## src/rtl/cic_interpolator.sv

```systemverilog
// CIC interpolator: N low-rate combs, zero-stuffer by R, N high-rate
// integrators, with a valid/ready handshake on both sides.
// Ports:
//   clk, rst          clock, synchronous active-high reset
//   x, x_valid        low-rate input sample and its valid
//   x_ready           input accepted this cycle
//   y, y_valid        high-rate output sample and its valid
//   y_ready           downstream accepts y this cycle
module cic_interpolator #(
  parameter int N         = 3,
  parameter int R         = 4,
  parameter int M         = 1,
  parameter int PRECISION = 12,
  localparam int W        = PRECISION + N * $clog2(R * M)
) (
  input  logic                        clk,
  input  logic                        rst,
  input  logic signed [PRECISION-1:0] x,
  input  logic                        x_valid,
  output logic                        x_ready,
  output logic signed [W-1:0]         y,
  output logic                        y_valid,
  input  logic                        y_ready
);

  if (N < 1 || N > 6) begin : g_bad_n
    $error("cic_interpolator: N must be 1..6");
  end
  if (R < 2 || R > 64) begin : g_bad_r
    $error("cic_interpolator: R must be 2..64");
  end
  if (M != 1 && M != 2) begin : g_bad_m
    $error("cic_interpolator: M must be 1 or 2");
  end

  localparam int PW = $clog2(R);
  localparam logic [PW-1:0] PLAST = PW'(R - 1);

  logic [PW-1:0]       phase_q, phase_d;
  logic signed [W-1:0] dly_q   [N][M];
  logic signed [W-1:0] integ_q [N];
  logic signed [W-1:0] integ_d [N];
  logic signed [W-1:0] comb_w  [N+1];
  logic signed [W-1:0] u_w;
  logic signed [W-1:0] y_q;
  logic                y_valid_q;
  logic                free_w;
  logic                step_w;
  logic                accept_w;

  assign free_w   = !y_valid_q || y_ready;
  assign step_w   = free_w && (phase_q != '0 || x_valid);
  assign accept_w = step_w && phase_q == '0;
  assign x_ready  = !rst && phase_q == '0 && free_w;
  assign y        = y_q;
  assign y_valid  = y_valid_q;

  always_comb begin
    comb_w[0] = {{(W - PRECISION){x[PRECISION-1]}}, x};
    for (int k = 0; k < N; k++) begin
      comb_w[k+1] = comb_w[k] - dly_q[k][M-1];
    end
    u_w = accept_w ? comb_w[N] : '0;
    // Later stages add the pre-step value of the stage before them.
    integ_d[0] = integ_q[0] + u_w;
    for (int k = 1; k < N; k++) begin
      integ_d[k] = integ_q[k] + integ_q[k-1];
    end
    phase_d = (phase_q == PLAST) ? '0 : phase_q + PW'(1);
  end

  always_ff @(posedge clk) begin
    if (rst) begin
      phase_q   <= '0;
      y_q       <= '0;
      y_valid_q <= 1'b0;
      for (int k = 0; k < N; k++) begin
        integ_q[k] <= '0;
        for (int j = 0; j < M; j++) begin
          dly_q[k][j] <= '0;
        end
      end
    end else if (step_w) begin
      phase_q   <= phase_d;
      y_q       <= integ_d[N-1];
      y_valid_q <= 1'b1;
      for (int k = 0; k < N; k++) begin
        integ_q[k] <= integ_d[k];
      end
      if (accept_w) begin
        for (int k = 0; k < N; k++) begin
          dly_q[k][0] <= comb_w[k];
          for (int j = 1; j < M; j++) begin
            dly_q[k][j] <= dly_q[k][j-1];
          end
        end
      end
    end else if (y_valid_q && y_ready) begin
      y_valid_q <= 1'b0;
    end
  end

endmodule

```

## config.mk

```make
export PLATFORM = ihp-sg13g2
export DESIGN_NAME = cic_interpolator
export DESIGN_NICKNAME = d
export VERILOG_FILES = /design/src/rtl/cic_interpolator.sv
export SDC_FILE = /design/constraint.sdc
export NUM_CORES = 1
export LEC_CHECK = 0
export ABC_AREA = 1
export BUFFER_PORTS_ARGS = -buffer_cell sg13g2_buf_2
export CORE_UTILIZATION = 31
export CTS_BUF_LIST = sg13g2_buf_16
export DETAILED_ROUTE_END_ITERATION = 12
export SLEW_MARGIN = 20
export SYNTH_ARGS = -nofsm -noshare
export SYNTH_HDL_FRONTEND = slang
export SYNTH_SLANG_ARGS = --single-unit
```

## constraint.sdc

```tcl
create_clock -name clk -period 2.83 [get_ports clk]
set_input_delay 0.1415 -clock clk [delete_from_list [all_inputs] [get_ports clk]]
set_output_delay 0.1415 -clock clk [all_outputs]
set_load 0.05 [all_outputs]
```

==> qor.yml, run 1 <==
clock_network:
  cts_made_buffers: 49
  cts_tree: "built"
  clock-sinks: 118
  clk_pin_slew_ns: 0.02
  hold_buffers: 0
  cts-root-buf: "buf_16"
  ctsLongestPathBuffers: 3
  cts_htree_levels: 5
  clk_latency_ns: 0.29
hold_path:
  holdPathEnd: "dly_q[0][16]$_SDFFCE_PN0P_"
  hold_class: "input pin to flop"
  min_from: "x[11]"
  hold_depth: 3
sta:
  setup_viol: 7
  finalCritPeriodShare_pct: 113
  finClkSkew_ns: 0.0155
  drv_slew: 0
  finalHoldViolations: 0
  relSlewSlack_pct: 85.2
  max_freq_mhz: 313
  worst_pin_slew_ns: 0.371
  min_period_ns: 3.20
  holdWs_ns: 0.0486
  rsz0062_at_grt: "yes"
  drv_fanout: 1
  postLayoutSetupSlackWorst_ns: -0.368
synth:
  synth_cells: 1160
  postSynthAreaPerCell_um2: 12.5
  synth_compound_area_share_pct: 13.0
  synth-simple-area-share_pct: 32.7
  synth_top_area_share_pct: 40.0
  ys_seq_area_share_pct: 40.0
  ys_types: 31
  synth_mux_area_share_pct: 0
  synth-xor-area-share_pct: 6.13
  ys_warn_count: 1
  synth_area_mm2: 0.0144
  synth-seq-cells: 118
  synth_comb_area_leader: "simple AND/OR/NAND/NOR gates"
  synth_top_cell_by_area: "dfrbpq_1"
  post_synth_main_area_contributors: "dfrbpq_1 (40%), nand2_1 (15%), o21ai_1 (9.2%), inv_1 (6.4%), nand3_1 (4.9%)"
status:
  run_status: "finished with violations"
  violations: "fanout limit, setup timing"
critical_path:
  r2r_start: "dly_q[0][0]$_SDFFCE_PN0P_"
  end_kind: "flop"
  startpoint: "dly_q[0][0]$_SDFFCE_PN0P_"
  ff2ff_setup_slack_ns: -0.37
  slowest_delay_ns: 0.20
  path_common_cell: "nand2_2"
  worst-setup-path-type: "flop to flop"
  critical_path_required_ns: 3.00
  rr_worst_depth: 42
  reg2reg_to: "integ_q[0][17]$_SDFFCE_PN0P_"
  worst-path-max-fanout: 3
  cp-start-kind: "flop"
  crit_arrival_ns: 3.37
  cp_slowest_cell: "dfrbpq_2"
power:
  pwr-share-clk_pct: 35.2
  max-vdd-ir-drop_uv: 9390
  p_leak_nw: 1730
  power_density_mw_per_mm2: 479
  intPower_w: 0.00660
  seq_power_share_pct: 32.7
  p_switching_w: 0.00284
  switching_share_pct: 30.1
  power_frac_comb_pct: 32.0
layout:
  nets: 1586
  synthToLayoutAreaGrowth_pct: 36.6
  layout_common_cells: "nand2_1 (259), buf_1 (221), inv_1 (176), o21ai_1 (146), tiehi (118)"
  layout_commonest_cell: "nand2_1"
  antenna_cells: 0
  drive_gt1_share_pct: 16.0
  fillers: 2865
  regArea_mm2: 0.00579
  post-route-util_pct: 43.3
  multi_input_area_mm2: 0.00778
detailed_routing:
  first_pass_iters: 4
  drt_iter0_drc: 293
  wl_mm: 26.4
  vias_per_cell: 4.94
  drc_errors: 0
  ant_nets: 0
  vias: 7790
  dr_wl_metal4_um: 490
  wl_metal3_mm: 11.7
  wl_per_cell_um: 16.8
  route.layer.metal2.wl_mm: 14.3
global_routing:
  grtUsageTotal_pct: 5.59
  grt_pass1_vias: 7847
  antenna_found_initial: 0
  grt_pass1_wl_mm: 43.1
  grt_max_degree: 17
  grt-ovfl-total: 0
place:
  io_buffers: 35
  place_ws_ns: -0.319
  globalplace.congestion: 0.470
  place.detailed.hpwl_mm: 18.9
job:
  drv_cap: 0
floorplanning:
  dieArea_mm2: 0.0629
  rows: 56
  die_y_um: 251
  die_x_um: 251
  ios: 36
  n_tap_cell: 0
  coreArea_mm2: 0.0456
  initial_utilization_pct: 31.7
-- critical path, delay by kind of cell, from the launching register on --
| family | cells | cell delay [ns] |
|---|---|---|
| DFF | 1 | 0.20 |
| AOI/OAI and AO/OA | 2 | 0.18 |
| buffers and inverters | 5 | 0.41 |
| and+or+nand+nor | 34 | 2.18 |
| xor gates and xnor gates | 1 | 0.13 |
-- routing by layer --
metal	track usage [%]	up-vias	part of all wire (%)
Metal4	0.0413	0	1.9
Metal1	-	4443	-
Metal3	9.57	95	44
Metal2	13.1	3252	54
Metal5	0	-	0
-- synth_stat cells --
| library cell | count |
|---|---|
| and3_1 | 2 |
| buf_4 | 1 |
| xnor2_1 | 39 |
| xor2_1 | 22 |
| nor2_1 | 76 |
| nand2_1 | 291 |
| inv_1 | 170 |
| nand3_1 | 78 |
| a21oi_1 | 48 |
| nor4_1 | 1 |
| nand2_2 | 58 |
| nor3_1 | 8 |
| inv_2 | 4 |
| a21oi_2 | 5 |
| tiehi | 1 |
| nor2b_1 | 12 |
| or2_1 | 2 |
| nor2b_2 | 1 |
| buf_1 | 24 |
| nand2b_2 | 2 |
| nor2_2 | 8 |
| buf_2 | 2 |
| nand3b_1 | 5 |
| nor3_2 | 1 |
| dfrbpq_1 | 118 |
| inv_4 | 1 |
| nand4_1 | 1 |
| o21ai_1 | 146 |
| nand2b_1 | 29 |
| a22oi_1 | 1 |
| a21o_1 | 3 |
-- final cells by class --
| class | instances | area share [%] |
|---|---|---|
| flip-flops and latches | 118 | 29.3 |
| repair buffers | 269 | 10.4 |
| clock inverters | 10 | 0.276 |
| inverters | 175 | 4.93 |
| multi-input cells | 839 | 39.4 |
| clock buffers | 49 | 11.3 |
| tie cells | 118 | 4.34 |
-- through the flow --
step	std cells	TNS [ns]	area (um^2)	total power, W
after floorplan	1277	0	15300	0.00499
after global placement	1464	-0.744	16700	0.00572
after detailed placement	1464	-1.26	16700	0.00580
after CTS	1567	-1.34	19400	0.00934
after global routing	1578	-4.51	19700	0.0100
final	1578	-1.78	19700	0.00945
-- flip-flops by register name (all words and copies together), names as in the netlist --
register  flops
integ_q      54
y_valid       1
y            18
dly_q        43
phase_q       2
-- logic make-up (layout without fill, tap and decap cells) --
kind of cell / after synthesis / after routing
simple gates: 575 / 575
compound gates: 203 / 203
buf+inv: 202 / 503
flops: 118 / 118
xor+xnor: 61 / 61
other cells: 1 / 118
-- timing repair --
action                     4_1_cts  5_1_grt
gates resized for setup         20       61
cloned                           0        0
setup endpoints to repair        9       21
setup buffers                   44       27
pin swaps                       19       43
-- power groups by stage --
| stage | logic, W | registers (W) | clock network [W] |
|---|---|---|---|
| after floorplan | 0.00187 | 0.00312 | 0 |
| final | 0.00303 | 0.00309 | 0.00333 |
| after global routing | 0.00341 | 0.00314 | 0.00346 |
| after detailed placement | 0.00269 | 0.00310 | 0 |
| after CTS | 0.00288 | 0.00309 | 0.00337 |
| after global placement | 0.00263 | 0.00309 | 0 |
-- worst max path at each step --
stage | slack (ns) | depth (start not counted) | end
2_1_floorplan | 0.02 | 38 | integ_q[0][16]$_SDFFCE_PN0P_
3_3_place_gp | -0.21 | 37 | integ_q[0][16]$_SDFFCE_PN0P_
3_5_place_dp | -0.32 | 37 | integ_q[0][17]$_SDFFCE_PN0P_
4_1_cts | -0.25 | 38 | integ_q[0][17]$_SDFFCE_PN0P_
5_1_grt | -0.67 | 39 | integ_q[0][17]$_SDFFCE_PN0P_
6_report | -0.37 | 42 | integ_q[0][17]$_SDFFCE_PN0P_
(Power assumes the default switching activity.)
==> inputs of run 2 (changes only) <==
--- a/config.mk
+++ b/config.mk
@@ -10,6 +10,7 @@
 export CORE_UTILIZATION = 31
 export CTS_BUF_LIST = sg13g2_buf_16
 export DETAILED_ROUTE_END_ITERATION = 12
+export PLACE_DENSITY = 0.51
 export SLEW_MARGIN = 20
 export SYNTH_ARGS = -nofsm -noshare
 export SYNTH_HDL_FRONTEND = slang
==> run 2 against run 1 <==
Compared with the run above:
- global-route usage increased by 0.29 points
- critical path type unchanged
- sequential cell count unchanged
- largest power group unchanged
- clock power about the same
- clock skew increased by 0.0011 ns
- the flow still finishes with violations (fanout limit, setup timing)
==> qor.yml, run 2 (synthesis results as in run 1) <==
detailed_routing:
  wl_per_cell_um: 16.6  # -1.2%
  drc_errors: 0  # unchanged
  vias_per_cell: 4.84  # -2.1%
  maxUsedRoutingLayer: "Metal4"
  ant_nets: 0  # unchanged
  route.layer.metal2.wl_mm: 14.5  # +1.4%
  first_pass_iters: 5  # +1
  vias: 7886  # +1.2%
  drt_iter0_drc: 316  # +7.8%
  dr_wl_metal4_um: 494  # +0.82%
  wl_metal3_mm: 12.0  # +2.9%
  wl_mm: 27.0  # +2.1%
floorplanning:
  dieArea_mm2: 0.0629  # unchanged
  initial_utilization_pct: 31.7  # unchanged
  die_y_um: 251  # unchanged
  n_tap_cell: 0  # unchanged
  ios: 36  # unchanged
  die_x_um: 251  # unchanged
  coreArea_mm2: 0.0456  # unchanged
  rows: 56  # unchanged
clock_network:
  hold_buffers: 0  # unchanged
  cts_htree_levels: 5  # unchanged
  clk_pin_slew_ns: 0.02  # about the same
  cts-root-buf: "buf_16"
  clk_latency_ns: 0.29  # about the same
  clock-sinks: 118  # unchanged
  ctsLongestPathBuffers: 3  # unchanged
  cts_made_buffers: 49  # unchanged
  cts_tree: "built"
power:
  switching_share_pct: 30.2  # +0.14 points
  max-vdd-ir-drop_uv: 8810  # -6.2%
  p_leak_nw: 1690  # -2.6%
  seq_power_share_pct: 32.2  # -0.5 points
  power_frac_comb_pct: 32.8  # +0.8 points
  p_switching_w: 0.00290  # +2.0%
  power_density_mw_per_mm2: 474  # -0.91%
  intPower_w: 0.00669  # +1.3%
  pwr-share-clk_pct: 35.1  # about the same
  power_w: 0.00959  # +1.5%
sta:
  drv_fanout: 1  # unchanged
  worst_pin_slew_ns: 0.338  # -0.0332 ns
  max_freq_mhz: 315  # +0.62%
  drv_slew: 0  # unchanged
  finalHoldViolations: 0  # unchanged
  setup_viol: 9  # +2
  finalCritPeriodShare_pct: 112  # -0.69 points
  rsz0062_at_grt: "yes"
  holdWs_ns: 0.0427  # -0.00589 ns
  min_period_ns: 3.18  # -0.0196 ns
  postLayoutSetupSlackWorst_ns: -0.349  # +0.0196 ns
  finClkSkew_ns: 0.0166  # +0.00112 ns
  relSlewSlack_pct: 86.5  # +1.3 points
critical_path:
  critical_path_required_ns: 3.00  # about the same
  rr_worst_depth: 45  # +7.1%
  reg2reg_to: "integ_q[0][12]$_SDFFCE_PN0P_"
  path_common_cell: "nand2_2"
  slowest_delay_ns: 0.20  # about the same
  ff2ff_setup_slack_ns: -0.35  # +0.02 ns
  cp-start-kind: "flop"
  r2r_start: "dly_q[0][1]$_SDFFCE_PN0P_"
  cp_slowest_cell: "dfrbpq_2"
  end_kind: "flop"
  crit_arrival_ns: 3.34  # -0.03 ns
  worst-path-max-fanout: 4  # +1
  worst-setup-path-type: "flop to flop"
layout:
  instances_no_fill: 1631  # +3.4%
  nets: 1639  # +3.3%
  layout_commonest_cell: "buf_1"
  layout_common_cells: "buf_1 (256), nand2_1 (246), inv_1 (178), o21ai_1 (146), tiehi (118)"
  antenna_cells: 0  # unchanged
  drive_gt1_share_pct: 17.2  # +1.2 points
  largest_reg_flops: 54  # unchanged
  synthToLayoutAreaGrowth_pct: 39.9
  top_register: "integ_q"
  fillers: 2933  # +2.4%
place:
  io_buffers: 35  # unchanged
  globalplace.congestion: 0.468  # -0.40%
  place.detailed.hpwl_mm: 19.1  # +0.64%
  dp.cells: 1482  # +1.2%
hold_path:
  hold_class: "input pin to flop"
  min_from: "x[6]"
  holdPathEnd: "dly_q[0][6]$_SDFFCE_PN0P_"
  hold_depth: 3  # unchanged
status:
  run_status: "finished with violations"
  violations: "fanout limit, setup timing"
global_routing:
  grt-ovfl-total: 0  # unchanged
  grt_pass1_wl_mm: 44.7  # +3.9%
  grt_max_degree: 17  # unchanged
  grt_pass1_vias: 8087  # +3.1%
  grtUsageTotal_pct: 5.88  # +0.29 points
  antenna_found_initial: 0  # unchanged
job:
  drv_cap: 0  # unchanged
run 2: cell types whose count changed in the layout (fill, tap and decap cells not counted), sizes merged:
cell and change:
buf +53
run 2: worst max-delay path by stage:
stage	startpoint	end	slack, ns	depth (start not counted)
after floorplan	dly_q[0][1]$_SDFFCE_PN0P_	integ_q[0][16]$_SDFFCE_PN0P_	0.02	38
after detailed placement	x[1]	integ_q[0][17]$_SDFFCE_PN0P_	-0.34	41
final	dly_q[0][1]$_SDFFCE_PN0P_	integ_q[0][12]$_SDFFCE_PN0P_	-0.35	45
after global routing	dly_q[0][1]$_SDFFCE_PN0P_	integ_q[0][17]$_SDFFCE_PN0P_	-0.64	44
after CTS	dly_q[0][1]$_SDFFCE_PN0P_	integ_q[0][17]$_SDFFCE_PN0P_	-0.20	39
after global placement	x[1]	integ_q[0][16]$_SDFFCE_PN0P_	-0.26	41
run 2: per-stage QoR:
| step | area [um^2] | utilization, % | setup slack (ns) | TNS (ns) |
|---|---|---|---|---|
| 3_3_place_gp | 16900 | 37.0 | -0.262 | -1.04 |
| 5_1_grt | 20200 | 44.3 | -0.637 | -4.96 |
| 4_1_cts | 19900 | 43.6 | -0.204 | -1.17 |
| 2_1_floorplan | 15300 | - | 0.0238 | 0 |
| 3_5_place_dp | 16900 | 37.0 | -0.337 | -1.40 |
| 6_report | 20200 | 44.3 | -0.349 | -2.19 |
run 2: repair_timing:
action,CTS,global route
setup buffers,83,18
endpoints found under the setup margin,6,22
resized for setup,32,76
pin swaps,44,52
run 2: area by class of cell:
class	count	area [um^2]	area share [%]
Multi-Input combinational cell	839	7820	38.7
Sequential cell	118	5790	28.6
Timing Repair Buffer	322	2510	12.4
Clock buffer	49	2220	11.0
Inverter	175	969	4.79
Tie cell	118	856	4.24
Clock inverter	10	54.4	0.269
run 2: metal layers:
metal	vias to the layer above	global-route usage (%)
Metal1	4553	-
Metal5	-	0
Metal2	3257	13.5
Metal4	0	0.255
Metal3	76	10.1
run 2: power by group through the flow:
stage / logic, W / registers, W / clock network (W)
CTS: 0.00297 / 0.00309 / 0.00340
global route: 0.00354 / 0.00313 / 0.00350
finish: 0.00314 / 0.00309 / 0.00336
floorplan: 0.00187 / 0.00312 / 0
global placement: 0.00267 / 0.00309 / 0
detailed placement: 0.00270 / 0.00310 / 0
run 2: critical path, delay by kind of cell, from the launching register on:
family / cells / cell delay [ns]
XOR/XNOR: 1 / 0.10
AND/OR/NAND/NOR: 29 / 1.54
buffers and inverters: 12 / 0.96
AO/OA/AOI/OAI: 3 / 0.24
flip-flops: 1 / 0.20
==> inputs of run 3 (changes only) <==
--- a/config.mk
+++ b/config.mk
@@ -7,10 +7,12 @@
 export LEC_CHECK = 0
 export ABC_AREA = 1
 export BUFFER_PORTS_ARGS = -buffer_cell sg13g2_buf_2
+export CELL_PAD_IN_SITES_DETAIL_PLACEMENT = 2
+export CELL_PAD_IN_SITES_GLOBAL_PLACEMENT = 2
 export CORE_UTILIZATION = 31
 export CTS_BUF_LIST = sg13g2_buf_16
 export DETAILED_ROUTE_END_ITERATION = 12
-export PLACE_DENSITY = 0.51
+export PLACE_DENSITY = 0.73
 export SLEW_MARGIN = 20
 export SYNTH_ARGS = -nofsm -noshare
 export SYNTH_HDL_FRONTEND = slang
==> run 3 against run 2 <==
Compared with the run above:
- the run still ends with fanout limit, setup timing unresolved
- via count grew 7.8%
- clock skew down 0.0030 ns
- power increased by 6.0%
- sequential cell count did not move
- global-route usage is 2.4 points higher
- worst setup slack worse by 0.29 ns
- critical path type unchanged
==> qor.yml, run 3 (synthesis results as in run 1) <==
status:
  run_status: "finished with violations"
  violations: "fanout limit, setup timing"
sta:
  setup_tns_ns: -4.43  # -2.24 ns
  drv_fanout: 1  # unchanged
  finalCritPeriodShare_pct: 123  # +10 points
  worst_pin_slew_ns: 0.328  # -0.00936 ns
  setup_viol: 10  # +1
  holdWs_ns: 0.0474  # +0.00471 ns
  finClkSkew_ns: 0.0136  # -0.00304 ns
  max_freq_mhz: 288  # -8.3%
  postLayoutSetupSlackWorst_ns: -0.638  # -0.290 ns
  min_period_ns: 3.47  # +0.290 ns
  relSlewSlack_pct: 86.9  # +0.37 points
  finalHoldViolations: 0  # unchanged
  drv_slew: 0  # unchanged
  rsz0062_at_grt: "yes"
hold_path:
  min_from: "x[5]"
  hold_class: "input pin to flop"
  hold_depth: 3  # unchanged
power:
  max-vdd-ir-drop_uv: 9730  # +10%
  seq_power_share_pct: 30.6  # -1.6 points
  power_density_mw_per_mm2: 493  # +4.0%
  power_w: 0.0102  # +6.0%
  p_switching_w: 0.00334  # +15%
  intPower_w: 0.00683  # +2.0%
  power_frac_comb_pct: 36.0  # +3.2 points
  p_leak_nw: 1650  # -2.2%
  pwr-share-clk_pct: 33.4  # -1.7 points
  switching_share_pct: 32.9  # +2.6 points
clock_network:
  clk_pin_slew_ns: 0.02  # about the same
  cts_made_buffers: 49  # unchanged
  ctsLongestPathBuffers: 3  # unchanged
  cts_htree_levels: 5  # unchanged
  clock-sinks: 118  # unchanged
  clk_latency_ns: 0.29  # about the same
  cts-root-buf: "buf_16"
  cts_tree: "built"
job:
  drv_cap: 0  # unchanged
critical_path:
  crit_arrival_ns: 3.63  # +0.29 ns
  cp.depth: 42  # -6.7%
  rr_worst_depth: 42  # -6.7%
  critical_path_required_ns: 3.00  # about the same
  crit_buf_inv: 7  # -5
  startpoint: "dly_q[0][1]$_SDFFCE_PN0P_"
  worst-path-max-fanout: 4  # unchanged
  cp-start-kind: "flop"
  worst-setup-path-type: "flop to flop"
  slowest_delay_ns: 0.21  # about the same
  end_kind: "flop"
  path_common_cell: "nand2_2"
  path_delay_family: "simple AND/OR/NAND/NOR gates"
  cp_slowest_cell: "dfrbpq_2"
  r2r_start: "dly_q[0][1]$_SDFFCE_PN0P_"
layout:
  nets: 1664  # +1.5%
  top_register: "integ_q"
  synthToLayoutAreaGrowth_pct: 42.7
  layout_commonest_cell: "buf_1"
  antenna_cells: 0  # unchanged
  largest_reg_flops: 54  # unchanged
  drive_gt1_share_pct: 20.0  # +2.8 points
  layout_common_cells: "buf_1 (270), nand2_1 (228), inv_1 (174), o21ai_1 (146), nand2_2 (121)"
  fillers: 3154  # +7.5%
floorplanning:
  coreArea_mm2: 0.0456  # unchanged
  dieArea_mm2: 0.0629  # unchanged
  die_x_um: 251  # unchanged
  ios: 36  # unchanged
  initial_utilization_pct: 31.7  # unchanged
  rows: 56  # unchanged
  n_tap_cell: 0  # unchanged
  die_y_um: 251  # unchanged
detailed_routing:
  ant_nets: 0  # unchanged
  wl_per_cell_um: 23.5  # +42%
  drt_iter0_drc: 329  # +4.1%
  first_pass_iters: 4  # -1
  wl_mm: 38.9  # +44%
  drc_errors: 0  # unchanged
  vias_per_cell: 5.13  # +6.1%
  vias: 8498  # +7.8%
place:
  globalplace.congestion: 0.459  # -2.1%
  io_buffers: 35  # unchanged
  place.detailed.hpwl_mm: 24.3  # +28%
  place_ws_ns: -0.492  # -0.155 ns
global_routing:
  grt.busiest_layer: "Metal2"
  grtUsageTotal_pct: 8.30  # +2.4 points
  use_metal2_pct: 22.6  # +9.1 points
  grt_max_degree: 17  # unchanged
  metal3_usage_pct: 11.2  # +1.1 points
  metal4_usage_pct: 0.675  # +0.42 points
  grt_pass1_vias: 9332  # +15%
  grt-ovfl-total: 0  # unchanged
  grt_pass1_wl_mm: 61.8  # +38%
  antenna_found_initial: 0  # unchanged
## run 3: cell types whose count changed in the layout (fill, tap and decap cells not counted), moves of 3 or more
cell | previous run | this run
a21oi_1 | 29 | 25
a21oi_2 | 24 | 28
buf_1 | 256 | 270
buf_2 | 62 | 68
inv_1 | 178 | 174
inv_2 | 6 | 9
nand2_1 | 246 | 228
nand2_2 | 103 | 121
nor2_1 | 64 | 51
nor2_2 | 20 | 33
## run 3: area by class of cell
cell class                 instances  area [um^2]  share of cell area, %
multi-input combinational        839         7970                   38.6
sequential                       118         5790                   28.1
timing repair buffer             347         2750                   13.4
clock buffer                      49         2220                   10.8
inverter                         175          980                   4.75
tie                              118          856                   4.15
clock inverter                    10         54.4                  0.264
## run 3: routing by layer
metal	wire length, um	share of wire [%]	up-vias
Metal5	0	0	-
Metal4	1020	2.6	0
Metal3	14300	37	82
Metal2	23600	61	3800
Metal1	-	-	4616
## run 3: through the flow
step                instance area (um^2)  util, %  std cells
floorplan                          15300        -       1277
global placement                   16900     37.1       1486
detailed placement                 16900     37.1       1486
CTS                                20200     44.3       1648
global route                       20600     45.2       1656
finish                             20600     45.2       1656
## run 3: what timing repair did
item | 4_1_cts | 5_1_grt
pin swaps | 53 | 62
endpoints found under the setup margin | 14 | 27
setup buffers | 108 | 71
endpoints found under the hold margin | 0 | 1
hold buffers | 0 | 1
resized for setup | 71 | 88
## run 3: worst paths after layout
check	to	slack, ns
worst min-delay path	dly_q[0][5]$_SDFFCE_PN0P_	0.05
worst max-delay path	integ_q[0][16]$_SDFFCE_PN0P_	-0.64
worst min register to register	y[3]$_SDFFE_PP0P_	0.29
worst max register to register	integ_q[0][16]$_SDFFCE_PN0P_	-0.64
## run 3: power by group through the flow
stage	logic, W	registers (W)	clock network (W)
floorplan	0.00187	0.00312	0
global placement	0.00274	0.00310	0
global route	0.00409	0.00317	0.00353
CTS	0.00324	0.00311	0.00343
finish	0.00366	0.00311	0.00340
detailed placement	0.00286	0.00312	0
## run 3: worst min-delay path: stages
cell,delay (ns)
buf_2,0.07
nand2_1,0.04
o21ai_1,0.04
